==> src/rtl/moving_avg_filter_pkg.sv <==
// ----------------------------------------------------------------------------
// moving_avg_filter_pkg
// Shared definitions for the moving-average filter:
//   state_t      - FSM encoding (ST_FILL while the window is filling, ST_RUN after)
//   acc_width()  - width of the full-precision window accumulator
//   round_const()- half-LSB offset added before the divide-by-N shift
// ----------------------------------------------------------------------------
package moving_avg_filter_pkg;

  typedef enum logic {
    ST_FILL = 1'b0,
    ST_RUN  = 1'b1
  } state_t;

  // Sum of N = 2^log2_n samples of data_w bits needs log2_n extra bits.
  function automatic int acc_width(input int data_w, input int log2_n);
    return data_w + log2_n;
  endfunction

  // Round-half-up offset; zero when truncating or when there is no shift.
  function automatic int round_const(input int log2_n, input int round_en);
    if (round_en != 0 && log2_n > 0) begin
      return 1 << (log2_n - 1);
    end
    return 0;
  endfunction

endpackage

==> src/rtl/avg_window_ram.sv <==
// ----------------------------------------------------------------------------
// avg_window_ram
// Circular sample store for the moving-average window. Synchronous write,
// combinational read at the same address, so the entry about to be
// overwritten (the oldest sample) is visible during the write cycle.
// No reset: contents are ignored until the window has been filled once.
// Ports:
//   i_clk   - clock
//   i_we    - write enable
//   i_addr  - read/write address (the window write pointer)
//   i_wdata - sample to store
//   o_rdata - current contents at i_addr
// ----------------------------------------------------------------------------
module avg_window_ram #(
  parameter int DATA_W = 24,
  parameter int ADDR_W = 4,
  parameter int DEPTH  = 16
) (
  input  logic              i_clk,
  input  logic              i_we,
  input  logic [ADDR_W-1:0] i_addr,
  input  logic [DATA_W-1:0] i_wdata,
  output logic [DATA_W-1:0] o_rdata
);

  logic [DATA_W-1:0] r_mem [DEPTH];

  always_ff @(posedge i_clk) begin
    if (i_we) begin
      r_mem[i_addr] <= i_wdata;
    end
  end

  assign o_rdata = r_mem[i_addr];

endmodule

==> src/rtl/moving_avg_filter.sv <==
// ----------------------------------------------------------------------------
// moving_avg_filter
// Running mean of the last N = 2^LOG2_N accepted signed samples, computed
// with a full-precision accumulator (add newest, subtract oldest) and an
// optional round-half-up before the arithmetic divide-by-N shift.
// Ports:
//   CLK       - clock, all state changes on the rising edge
//   RST       - asynchronous active-high reset
//   IN        - signed input sample (DATA_W bits)
//   IN_VALID  - IN accepted on a rising edge when high
//   CLEAR     - synchronous window flush; a sample presented with it is dropped
//   OUT       - signed registered average
//   OUT_VALID - one-cycle pulse marking a new OUT
//   PRIMED    - high while the window holds N samples
// ----------------------------------------------------------------------------
module moving_avg_filter
  import moving_avg_filter_pkg::*;
#(
  parameter int DATA_W    = 24,
  parameter int LOG2_N    = 4,
  parameter int ROUND     = 1,
  parameter int EARLY_OUT = 0
) (
  input  logic              CLK,
  input  logic              RST,
  input  logic [DATA_W-1:0] IN,
  input  logic              IN_VALID,
  input  logic              CLEAR,
  output logic [DATA_W-1:0] OUT,
  output logic              OUT_VALID,
  output logic              PRIMED
);

  localparam int N     = 1 << LOG2_N;
  // A zero-bit pointer is not expressible; with N = 1 the single bit stays 0.
  localparam int PTR_W = (LOG2_N > 0) ? LOG2_N : 1;
  localparam int ACC_W = acc_width(DATA_W, LOG2_N);
  localparam int SUM_W = ACC_W + 1;
  localparam logic signed [SUM_W-1:0] RND = SUM_W'(round_const(LOG2_N, ROUND));
  localparam bit EARLY = (EARLY_OUT != 0);

  state_t r_state, w_state_next;

  logic signed [ACC_W-1:0]  r_acc;
  logic [PTR_W-1:0]         r_ptr;
  logic [DATA_W-1:0]        r_out;
  logic                     r_out_valid;

  logic                     w_accept;
  logic                     w_last_fill;
  logic                     w_emit;
  logic [PTR_W-1:0]         w_ptr_next;
  logic [DATA_W-1:0]        w_ram_rd;
  logic signed [DATA_W-1:0] w_in;
  logic signed [DATA_W-1:0] w_oldest;
  logic signed [ACC_W-1:0]  w_acc_next;
  logic signed [SUM_W-1:0]  w_sum;
  logic signed [DATA_W-1:0] w_avg;

  // CLEAR wins over IN_VALID: the sample is discarded.
  assign w_accept    = IN_VALID && !CLEAR;
  assign w_ptr_next  = (r_ptr == PTR_W'(N - 1)) ? '0 : r_ptr + 1'b1;
  // While filling, the write pointer starts at 0 and advances once per
  // accepted sample, so it doubles as the fill count.
  assign w_last_fill = (r_state == ST_FILL) && (r_ptr == PTR_W'(N - 1));
  assign w_emit      = (r_state == ST_RUN) || w_last_fill || EARLY;

  avg_window_ram #(
    .DATA_W (DATA_W),
    .ADDR_W (PTR_W),
    .DEPTH  (N)
  ) u_ram (
    .i_clk   (CLK),
    .i_we    (w_accept),
    .i_addr  (r_ptr),
    .i_wdata (IN),
    .o_rdata (w_ram_rd)
  );

  // Buffer contents are unknown until the window has been filled, so the
  // oldest sample is treated as zero in FILL.
  assign w_in       = IN;
  assign w_oldest   = (r_state == ST_RUN) ? w_ram_rd : '0;
  assign w_acc_next = r_acc + ACC_W'(w_in) - ACC_W'(w_oldest);
  // One guard bit so adding the rounding offset cannot overflow.
  assign w_sum      = SUM_W'(w_acc_next) + RND;
  assign w_avg      = DATA_W'(w_sum >>> LOG2_N);

  always_ff @(posedge CLK or posedge RST) begin
    if (RST) begin
      r_state <= ST_FILL;
    end else begin
      r_state <= w_state_next;
    end
  end

  always_comb begin
    w_state_next = r_state;
    case (r_state)
      ST_FILL: if (w_accept && w_last_fill) w_state_next = ST_RUN;
      ST_RUN:  w_state_next = ST_RUN;
      default: w_state_next = ST_FILL;
    endcase
    if (CLEAR) begin
      w_state_next = ST_FILL;
    end
  end

  always_ff @(posedge CLK or posedge RST) begin
    if (RST) begin
      r_acc       <= '0;
      r_ptr       <= '0;
      r_out       <= '0;
      r_out_valid <= 1'b0;
    end else begin
      r_out_valid <= 1'b0;
      if (CLEAR) begin
        r_acc <= '0;
        r_ptr <= '0;
      end else if (w_accept) begin
        r_acc <= w_acc_next;
        r_ptr <= w_ptr_next;
        if (w_emit) begin
          r_out       <= w_avg;
          r_out_valid <= 1'b1;
        end
      end
    end
  end

  assign OUT       = r_out;
  assign OUT_VALID = r_out_valid;
  assign PRIMED    = (r_state == ST_RUN);

endmodule

==> config.mk <==
export PLATFORM = asap7
export DESIGN_NAME = moving_avg_filter
export DESIGN_NICKNAME = d
export VERILOG_FILES = /design/src/rtl/moving_avg_filter_pkg.sv /design/src/rtl/avg_window_ram.sv /design/src/rtl/moving_avg_filter.sv
export SDC_FILE = /design/constraint.sdc
export NUM_CORES = 1
export LEC_CHECK = 0
export BUFFER_PORTS_ARGS = -buffer_cell BUFx2_ASAP7_75t_R
export CORE_MARGIN = 1
export CORE_UTILIZATION = 40
export CORNER = BC
export CTS_CLUSTER_SIZE = 14
export DETAILED_ROUTE_END_ITERATION = 7
export GPL_TIMING_DRIVEN = 1
export PLACE_DENSITY = 0.55
export SLEW_MARGIN = 20
export SYNTH_ARGS = -nofsm -noshare
export SYNTH_HDL_FRONTEND = slang
export SYNTH_SLANG_ARGS = --single-unit
==> constraint.sdc <==
# times in ps, capacitances in fF
create_clock -name CLK -period 550 [get_ports CLK]
set_input_delay 55 -clock CLK [delete_from_list [all_inputs] [get_ports CLK]]
set_output_delay 55 -clock CLK [all_outputs]
set_load 1 [all_outputs]
==> key figures, run 1 <==
STA
  • Slew HR: between 30 and 40%
  • Worst Max-Slew Pin Slew: around 220 ps
  • Slew Limit Fails: 0
  • Setup Skew: approximately 7.5 ps
  • RSZ-0062 raised after global routing: yes
  • Final Setup Violations: 4
  • Final-report hold violation count: 0
  • Clock period minus worst slack: between 500 and 600 ps
  • Fmax: 1810 MHz
  • Final Worst Setup Slack: -3.97 ps
  • Part of the cycle the worst path needs: 101%
  • Setup tns final: -8.51 ps

Hold path
  • Worst hold path class: input port to flop

Pwr
  • Sw power: 1200 uW
  • Internal: about 2800 uW
  • Pwr Density: about 11000 mW/mm^2
  • Leak: roughly 0.25 uW
  • Switch share: a little under a third
  • Logic pwr share: 35.3%
  • Peak supply drop: slightly below 3000 uV
  • Reg power frac: roughly 37%
  • Clock network power share: ~28%

Worst setup path
  • Worst path arrival time: 617 ps
  • Top cell by count, worst path: OR4x1
  • Top delay family on crit path: simple AND/OR/NAND/NOR gates
  • Worst path bufs/invs: 5
  • CP Class: flop to flop
  • Worst Setup End Kind: flop
  • Critical path peak fanout: 8
  • CP peak stage delay: 57 ps
  • Worst-path cell chain: BUFx6f, BUFx4f, BUFx12f, BUFx12f, NAND2x1, OA211x2, OR3x1, AND3x1, OAI21x1, FAx1, AND2x2, BUFx3, OR2x2, OA22x2, OA31x2, OA21x2, XOR2x2, OR5x1, OR4x1, AO211x2, OR4x1, OR4x1, OA211x2
  • Startpoint Class: flop
  • CP max stage cell: FAx1
  • Critical Path RT: between 600 and 700 ps

GRT
  • First-pass GRT wire length: 12100 microns
  • Largest net degree at the start of global routing: 62
  • All-Layer GR Usage: roughly a tenth
  • Vias in the first global route: 21216
  • Remaining Overflow, GRT: 0

Placement
  • Cell Area, Placed: between 300 and 400 sq um
  • Port bufs: 53
  • Routability cong.: ~0.57
  • DPL Wire Length: 5180 microns
  • Cells after DPL: 3052

Floorplan
  • Ports: 54
  • # rows: approximately 110
  • Starting Density: 40.2%
  • Die area: approximately 1000 sq um
  • Core Footprint: roughly 850 sq um
  • Die Span X: about 31 microns
  • Die Y-Extent: roughly 31 microns

Clock network
  • Reg clk slew, reported paths: around 11 ps
  • Total CTS buffers: 37
  • H-tree depth: 2
  • Clk sink count: 442
  • Root buffer cell: BUFx8
  • CTS tree: built
  • Clk Latency, worst-skew pair: 72 ps
  • CTS Buffer Depth: 3

Drt
  • DRC viols: 0
  • Final wirelength: approximately 8200 microns
  • Drt first pass iters: 4
  • Avg WL per Cell: about 2.6 microns
  • ANT nets after route: 0
  • Wire length on M2: 3430 microns
  • M4 WL: 633 microns
  • Via count: approximately 24000
  • Vias per cell: between 7 and 8
  • Iteration-0 DRC Markers: slightly below 500
  • DR WL M3: between 4000 and 5000 microns

Finish
  • Post-layout util: between 40% and 50%
  • Commonest non-fill, non-tap cells in the layout: AO21x1, DFFHQNx1, NOR2x1
  • Final Non-Filler Cells: 3165
  • Layout net count: between 2000 and 3000
  • Design Area, Final: about 380 sq um
  • Share of cells above drive strength 1: between 20% and 30%
  • N_diodes: 0
  • Synthesis-to-finish area growth: 9.47%
  • Commonest non-fill, non-tap cell in the layout: AO21x1

Yosys
  • Asr flop ratio synth: roughly an eighth
  • Prevailing post-synth register cell: DFFHQNx1
  • Mapped Avg Cell Area: about 0.12 sq um
  • Synthesized cell area: between 300 and 400 sq um
  • Post-Syn Instances: approximately 2700
  • Synth Warn #: 1
  • Synth cell types: 42
  • Synth Register Bits: 442
  • Seq/Total Area, Yosys: 39.1%

Run status
  • Outcome: complete, but fails checks
  • Failing checks: negative setup slack

Flow run
  • Max-cap violations: 0
==> registers in the layout, indices dropped and copies added, names as in the netlist <==
| register | count |
|---|---|
| r_ptr | 4 |
| OUT | 24 |
| r_acc | 28 |
| OUT_VALID | 1 |
| PRIMED | 1 |
| u_ram.r_mem | 384 |
==> Yosys cell counts (32+ instances only) <==
cell / n / share of area [%]
OAI21x1: 32 / 1.1
NOR2x1: 370 / 9.4
NAND2x1: 261 / 6.7
DFFHQNx1: 384 / 33
AO21x1: 427 / 11
OA211x2: 222 / 7.6
AND2x2: 59 / 1.5
OR3x1: 114 / 2.9
INVx1: 265 / 3.4
BUFx2: 200 / 4.3
XOR2x2: 38 / 1.8
AND3x1: 97 / 2.5
DFFASRHQNx1: 58 / 6.4
==> final cells by class <==
type,count,area (sq um)
inverter,266,11.8
tap,271,7.90
sequential,442,134
tie,58,2.54
clock buffer,48,12.4
fill,4272,477
timing repair buffer,246,24.5
multi-input combinational,1832,182
clock inverter,2,0.248
==> timing repair <==
action | CTS | global route
pin swaps | 29 | 35
endpoints found under the setup margin | 16 | 16
setup buffers | 36 | 20
gates cloned | 6 | 2
resized for setup | 16 | 20
hold buffers | 0 | 0
==> stage by stage <==
stage | hold slack, ps | worst slack [ps] | power [uW]
global route | 16.6 | -19.8 | 4090
floorplan | 36.9 | -31.3 | 2660
detailed placement | 38.7 | -28.2 | 2850
CTS | 14.4 | -2.45 | 3970
finish | 20.1 | -3.97 | 3980
global placement | 38.0 | -24.7 | 2850
==> final timing paths <==
kind | start | to | slack [ps] | cells past startpoint
max | r_ptr[1] | OUT[22] | -4 | 23
min | IN[7] | u_ram.r_mem[9][7] | 20 | 2
max reg2reg | r_ptr[1] | OUT[22] | -4 | 23
min reg2reg | OUT[15] | OUT[15] | 39 | 1
max in group asynchronous | RST | r_ptr[1] | 470 | 2
min in group asynchronous | RST | OUT[23] | 28 | 2
==> power groups by stage <==
stage	clock network, uW	registers, uW	logic, uW
global placement	0	1510	1330
floorplan	0	1500	1160
finish	1090	1480	1400
global route	1140	1480	1470
detailed placement	0	1510	1340
CTS	1110	1480	1380
==> routing by layer <==
| layer | up-vias | global-route usage, % |
|---|---|---|
| M2 | 13596 | 24.3 |
| M1 | 9245 | - |
| M3 | 1110 | 20.5 |
| M5 | 2 | 1.52 |
| M7 | - | 0 |
| M4 | 109 | 1.78 |
| M6 | 2 | 0 |
==> cells by family (layout without fill, tap and decap cells) <==
group	Yosys count	in the layout	synth area share (%)
fa+ha+maj	56	56	2.72
simple gates	966	966	25.1
flops	442	442	39.1
xor+xnor	67	67	3.13
buf+inv	472	562	7.98
other cells	1	58	0.0128
compound gates	743	743	22.0
No activity file was read; power rests on OpenSTA's default activity.
==> inputs of run 2 (changes only) <==
Settings changed: PLACE_DENSITY 0.55 to 0.53.
Clock period 550 ps to 600 ps, I/O delays scaled along.
==> key figures, run 2 (synthesis results as in run 1) <==
Worst setup path
  • Worst-path cell chain: BUFx6f, BUFx10, NAND2x1, OA211x2, OR3x1, AND3x1, OAI21x1, FAx1, BUFx3, XNOR2x2, OR4x1, AO21x1, OA211x2, XOR2x2, OR3x1, OR3x1, AND2x2, OR5x1, OR4x1, OR4x1, OA211x2
  • Worst path arrival time: 651 ps
  • Startpoint Class: flop
  • Worst path bufs/invs: 3
  • Worst Setup End Kind: flop
  • CP Class: flop to flop
  • CP peak stage delay: a little under 60 ps
  • Critical Path RT: 662 ps
  • CP max stage cell: FAx1
  • Critical path peak fanout: 25
  • Top delay family on crit path: simple AND/OR/NAND/NOR gates

Floorplan
  • Starting Density: 40.2%
  • Ports: between 50 and 60
  • Die Y-Extent: around 31 microns
  • Die Span X: 31.3 microns
  • Core Footprint: roughly 850 sq um
  • # rows: between 100 and 150
  • Die area: 978 sq um

STA
  • Slew Limit Fails: 0
  • Final Setup Violations: 0
  • Final-report hold violation count: 0
  • Setup Skew: approximately 8.3 ps
  • Final Worst Setup Slack: 11.8 ps
  • Slew HR: a little under 30%
  • Worst Max-Slew Pin Slew: approximately 230 ps
  • Part of the cycle the worst path needs: a little over nine tenths
  • Clock period minus worst slack: roughly 590 ps
  • Fmax: about 1700 MHz

Clock network
  • CTS tree: built
  • Clk sink count: approximately 440
  • H-tree depth: 2
  • Reg clk slew, reported paths: 11 ps
  • Total CTS buffers: 37
  • Root buffer cell: BUFx8
  • Clk Latency, worst-skew pair: a little over 70 ps
  • CTS Buffer Depth: 3

Placement
  • Pre-CTS setup slack: roughly 0.91 ps
  • Cells after DPL: 2968
  • Port bufs: 53
  • DPL Wire Length: roughly 4900 microns
  • Routability cong.: 0.560
  • Cell Area, Placed: ~350 sq um

GRT
  • Largest net degree at the start of global routing: 71
  • Remaining Overflow, GRT: 0
  • Vias in the first global route: approximately 20000
  • All-Layer GR Usage: 9.59%
  • First-pass GRT wire length: 11800 microns

Finish
  • Share of cells above drive strength 1: between 20% and 30%
  • Final Non-Filler Cells: 3043
  • Max reg flops: approximately 380
  • N_diodes: 0
  • Top reg by flops: u_ram.r_mem
  • Synthesis-to-finish area growth: 5.66%
  • Design Area, Final: between 300 and 400 sq um
  • Commonest non-fill, non-tap cells in the layout: AO21x1, DFFHQNx1, NOR2x1
  • Commonest non-fill, non-tap cell in the layout: AO21x1
  • Layout net count: around 2800

Run status
  • Outcome: complete, no violations

Drt
  • Via count: ~23000
  • Drt first pass iters: 4
  • ANT nets after route: 0
  • DRC viols: 0
  • Vias per cell: ~7.6
  • Avg WL per Cell: 2.61 microns
  • Final wirelength: around 8000 microns
  • Iteration-0 DRC Markers: 438

Pwr
  • Reg power frac: approximately two fifths
  • Leak: 0.236 uW
  • Sw power: 1080 uW
  • Peak supply drop: approximately 2600 uV
  • Pwr Total: about 3500 uW
  • Switch share: a little under a third
  • Logic pwr share: 33.2%
  • Clock network power share: ~28%
  • Internal: roughly 2400 uW
  • Pwr Density: approximately 9700 mW/mm^2

Hold path
  • Worst hold path class: input port to flop

Flow run
  • Max-cap violations: 0
-- run 2: through the flow --
step	utilization (%)	hold WS, ps	setup TNS, ps
after floorplan	-	36.9	0
after global placement	40.7	38.1	0
after detailed placement	40.7	38.5	0
after CTS	42.2	17.0	0
after global routing	42.5	19.4	-0.747
final	42.5	22.7	0
-- run 2: timing repair --
action,in CTS,in global routing
pin swaps,2,23
resized for setup,0,19
hold buffers,0,0
setup buffers,3,21
setup endpoints to repair,1,9
gates cloned,0,1
-- run 2: path summary, 6_finish.rpt --
path,start,to,slack (ps),depth (start not counted)
setup / recovery,r_ptr[1],OUT[22],12,21
hold / removal,IN[6],u_ram.r_mem[2][6],23,2
setup reg to reg,r_ptr[1],OUT[22],12,21
hold reg to reg,OUT[12],OUT[12],38,1
max in group asynchronous,RST,r_ptr[3],512,2
min in group asynchronous,RST,OUT[20],33,2
-- run 2: metal layers --
metal	track usage [%]	routed length, microns	share of wire, %	vias up
M1	-	-	-	9001
M2	23.5	3370	42	13113
M3	20.0	3880	49	1012
M4	1.59	536	6.8	101
M5	1.43	152	1.9	2
M6	0	0	0	0
M7	0	0	0	-
-- run 2: final cells by class --
| class | count | area [sq um] |
|---|---|---|
| inverter | 266 | 11.8 |
| timing repair buffer | 124 | 11.6 |
| clock inverter | 2 | 0.481 |
| fill | 4273 | 490 |
| clock buffer | 48 | 12.2 |
| multi-input combinational | 1832 | 182 |
| tie | 58 | 2.54 |
| sequential | 442 | 134 |
| tap | 271 | 7.90 |
-- run 2: power by group through the flow --
stage / Clock [uW] / Sequential, uW / Combinational [uW]
after floorplan: 0 / 1380 / 1050
after global placement: 0 / 1390 / 1140
after detailed placement: 0 / 1390 / 1140
after CTS: 1010 / 1360 / 1150
after global routing: 1040 / 1360 / 1220
final: 993 / 1350 / 1170
==> inputs of run 3 (changes only) <==
Settings changed: ABC_AREA set to 1.
==> key figures, run 3 <==
Run status
  • Outcome: complete, no violations

STA
  • Slew Limit Fails: 0
  • Fmax: ~1700 MHz
  • Slew HR: a little under a third
  • Worst Max-Slew Pin Slew: about 220 ps
  • Final-report hold violation count: 0
  • Final Setup Violations: 0
  • Clock period minus worst slack: between 500 and 600 ps
  • Setup Skew: approximately 7.3 ps
  • Part of the cycle the worst path needs: a little over nine tenths

Clock network
  • CTS Buffer Depth: 3
  • Total CTS buffers: 37
  • Clk Latency, worst-skew pair: 72 ps
  • H-tree depth: 2
  • Cts hold-fix bufs: 0
  • Root buffer cell: BUFx8
  • Reg clk slew, reported paths: approximately 11 ps
  • Clk sink count: 442
  • CTS tree: built

Placement
  • Cells after DPL: slightly above 3000
  • Cell Area, Placed: 343 sq um
  • Port bufs: between 50 and 60
  • Routability cong.: 0.574
  • DPL Wire Length: between 5000 and 6000 microns

Drt
  • Avg WL per Cell: around 2.6 microns
  • Drt first pass iters: 4
  • Vias per cell: roughly 7.4
  • DRC viols: 0
  • Iteration-0 DRC Markers: 511
  • Final wirelength: between 8000 and 9000 microns
  • ANT nets after route: 0
  • Via count: between 20000 and 25000

Floorplan
  • # rows: roughly 110
  • Die Span X: around 31 microns
  • Starting Density: around two fifths
  • Die area: approximately 960 sq um
  • Core Footprint: a little over 800 sq um
  • Ports: 54
  • Die Y-Extent: about 31 microns

Finish
  • Design Area, Final: between 300 and 400 sq um
  • Multi-input gate area: roughly 160 sq um
  • Commonest non-fill, non-tap cell in the layout: INVx1
  • Synthesis-to-finish area growth: 6.93%
  • N_diodes: 0
  • Layout net count: approximately 2900
  • Final Non-Filler Cells: between 3000 and 4000
  • Commonest non-fill, non-tap cells in the layout: INVx1, AO21x1, NOR2x1
  • Max reg flops: approximately 380
  • Top reg by flops: u_ram.r_mem
  • Sequential cell area: about 130 sq um
  • Share of cells above drive strength 1: 13.5%
  • Fill count: around 4300

Yosys
  • Top post-synthesis cells by count: INVx1, AO21x1, NOR2x1
  • Synth Register Bits: ~440
  • Asr flop ratio synth: between 10% and 20%
  • Seq/Total Area, Yosys: roughly 40%
  • Synth area leader: DFFHQNx1
  • Prevailing post-synth register cell: DFFHQNx1
  • Synth cell types: 38
  • Synth area leaders: DFFHQNx1, AO21x1, NOR2x1, INVx1, DFFASRHQNx1
  • Synth Warn #: 1
  • Share of the synthesized area in the top cell type: approximately 33%
  • Post-Syn Instances: about 2800
  • Mapped Avg Cell Area: around 0.12 sq um
  • Synthesized cell area: about 340 sq um
  • Most frequent cell after synthesis: INVx1

Worst setup path
  • Worst path arrival time: roughly 630 ps
  • Critical Path RT: 652 ps
  • CP peak stage delay: 59 ps
  • Top cell by count, worst path: NAND2x1
  • Critical path peak fanout: 11
  • CP Class: flop to flop
  • Worst Setup End Kind: flop
  • Startpoint Class: flop
  • CP max stage cell: DFFASRHQNx1

GRT
  • Vias in the first global route: around 20000
  • All-Layer GR Usage: approximately 10%
  • First-pass GRT wire length: about 12000 microns
  • Largest net degree at the start of global routing: a little under 60
  • Remaining Overflow, GRT: 0

Flow run
  • Max-cap violations: 0

Hold path
  • Worst hold path class: input port to flop

Pwr
  • Peak supply drop: roughly 3000 uV
  • Leak: 0.218 uW
  • Pwr Density: 10300 mW/mm^2
-- run 3: cell types whose count changed in the layout (fill, tap and decap cells not counted), moves of 73 or more --
| cell | previous run | this run |
|---|---|---|
| INVx1 | 263 | 532 |
| OA211x2 | 222 | 0 |
| NAND2x1 | 256 | 86 |
| AO22x1 | 2 | 163 |
| OR3x1 | 113 | 2 |
| AND3x1 | 97 | 9 |
| NOR2x1 | 370 | 457 |
| AO221x1 | 1 | 74 |
-- run 3: worst paths after layout --
path | start | to | slack, ps | cells past startpoint
min in group asynchronous | RST | OUT[4] | 25 | 2
worst max register to register | r_ptr[0] | OUT[18] | 20 | 31
max in group asynchronous | RST | r_ptr[1] | 516 | 2
worst max-delay path | r_ptr[0] | OUT[18] | 20 | 31
worst min register to register | OUT[8] | OUT[8] | 38 | 1
worst min-delay path | IN[7] | u_ram.r_mem[15][7] | 8 | 2
-- run 3: stage by stage --
stage | util [%] | power, uW | setup TNS (ps) | setup WS (ps) | hold slack (ps)
2_1_floorplan | - | 2550 | 0 | 14.0 | 36.9
3_3_place_gp | 41.5 | 2710 | -3.47 | -2.22 | 38.3
3_5_place_dp | 41.5 | 2720 | -14.3 | -7.51 | 38.5
4_1_cts | 43.1 | 3690 | 0 | 2.03 | 1.49
5_1_grt | 43.3 | 3800 | -1.34 | -0.799 | 3.35
6_report | 43.3 | 3690 | 0 | 19.8 | 7.88
-- run 3: cells by family after synthesis --
kind of cell / count (synthesis) / synth area share, %
DFF: 442 / 40.0
AOI/OAI and AO/OA: 865 / 27.4
adders and majority gates: 28 / 1.68
and+or+nand+nor: 656 / 17.9
other: 1 / 0.0131
buffers and inverters: 716 / 11.0
xor gates and xnor gates: 43 / 2.06
-- run 3: what timing repair did --
action	4_1_cts	5_1_grt
endpoints found under the setup margin	6	12
setup buffers	6	15
cloned	0	3
pin swaps	2	10
gates resized for setup	1	7
-- run 3: critical path, delay by kind of cell, from the launching register on --
kind / cells / cell delay (ps)
AOI/OAI and AO/OA: 6 / 95
buffers and inverters: 7 / 97
adders and majority gates: 1 / 40
DFF: 1 / 59
and+or+nand+nor: 17 / 259
-- run 3: where the power goes --
| group | internal (uW) | switching [uW] |
|---|---|---|
| clock | 554 | 432 |
| sequential | 1230 | 31.2 |
| combinational | 593 | 840 |
| total | 2380 | 1300 |
-- run 3: final cells by class --
class | count | share of cell area, %
Timing Repair Buffer | 144 | 3.61
Inverter | 545 | 6.71
Clock buffer | 49 | 3.35
Tie cell | 58 | 0.708
Tap cell | 266 | 2.16
Sequential cell | 442 | 37.4
Clock inverter | 3 | 0.110
Multi-Input combinational cell | 1593 | 46.0
-- run 3: metal layers --
metal / GRT usage (%) / vias to the layer above / wire, microns
M1: - / 8808 / -
M2: 24.2 / 12900 / 3400
M3: 21.6 / 1003 / 4130
M4: 1.57 / 95 / 555
M5: 1.14 / 0 / 108
M6: 0 / 0 / 0
M7: 0 / - / 0
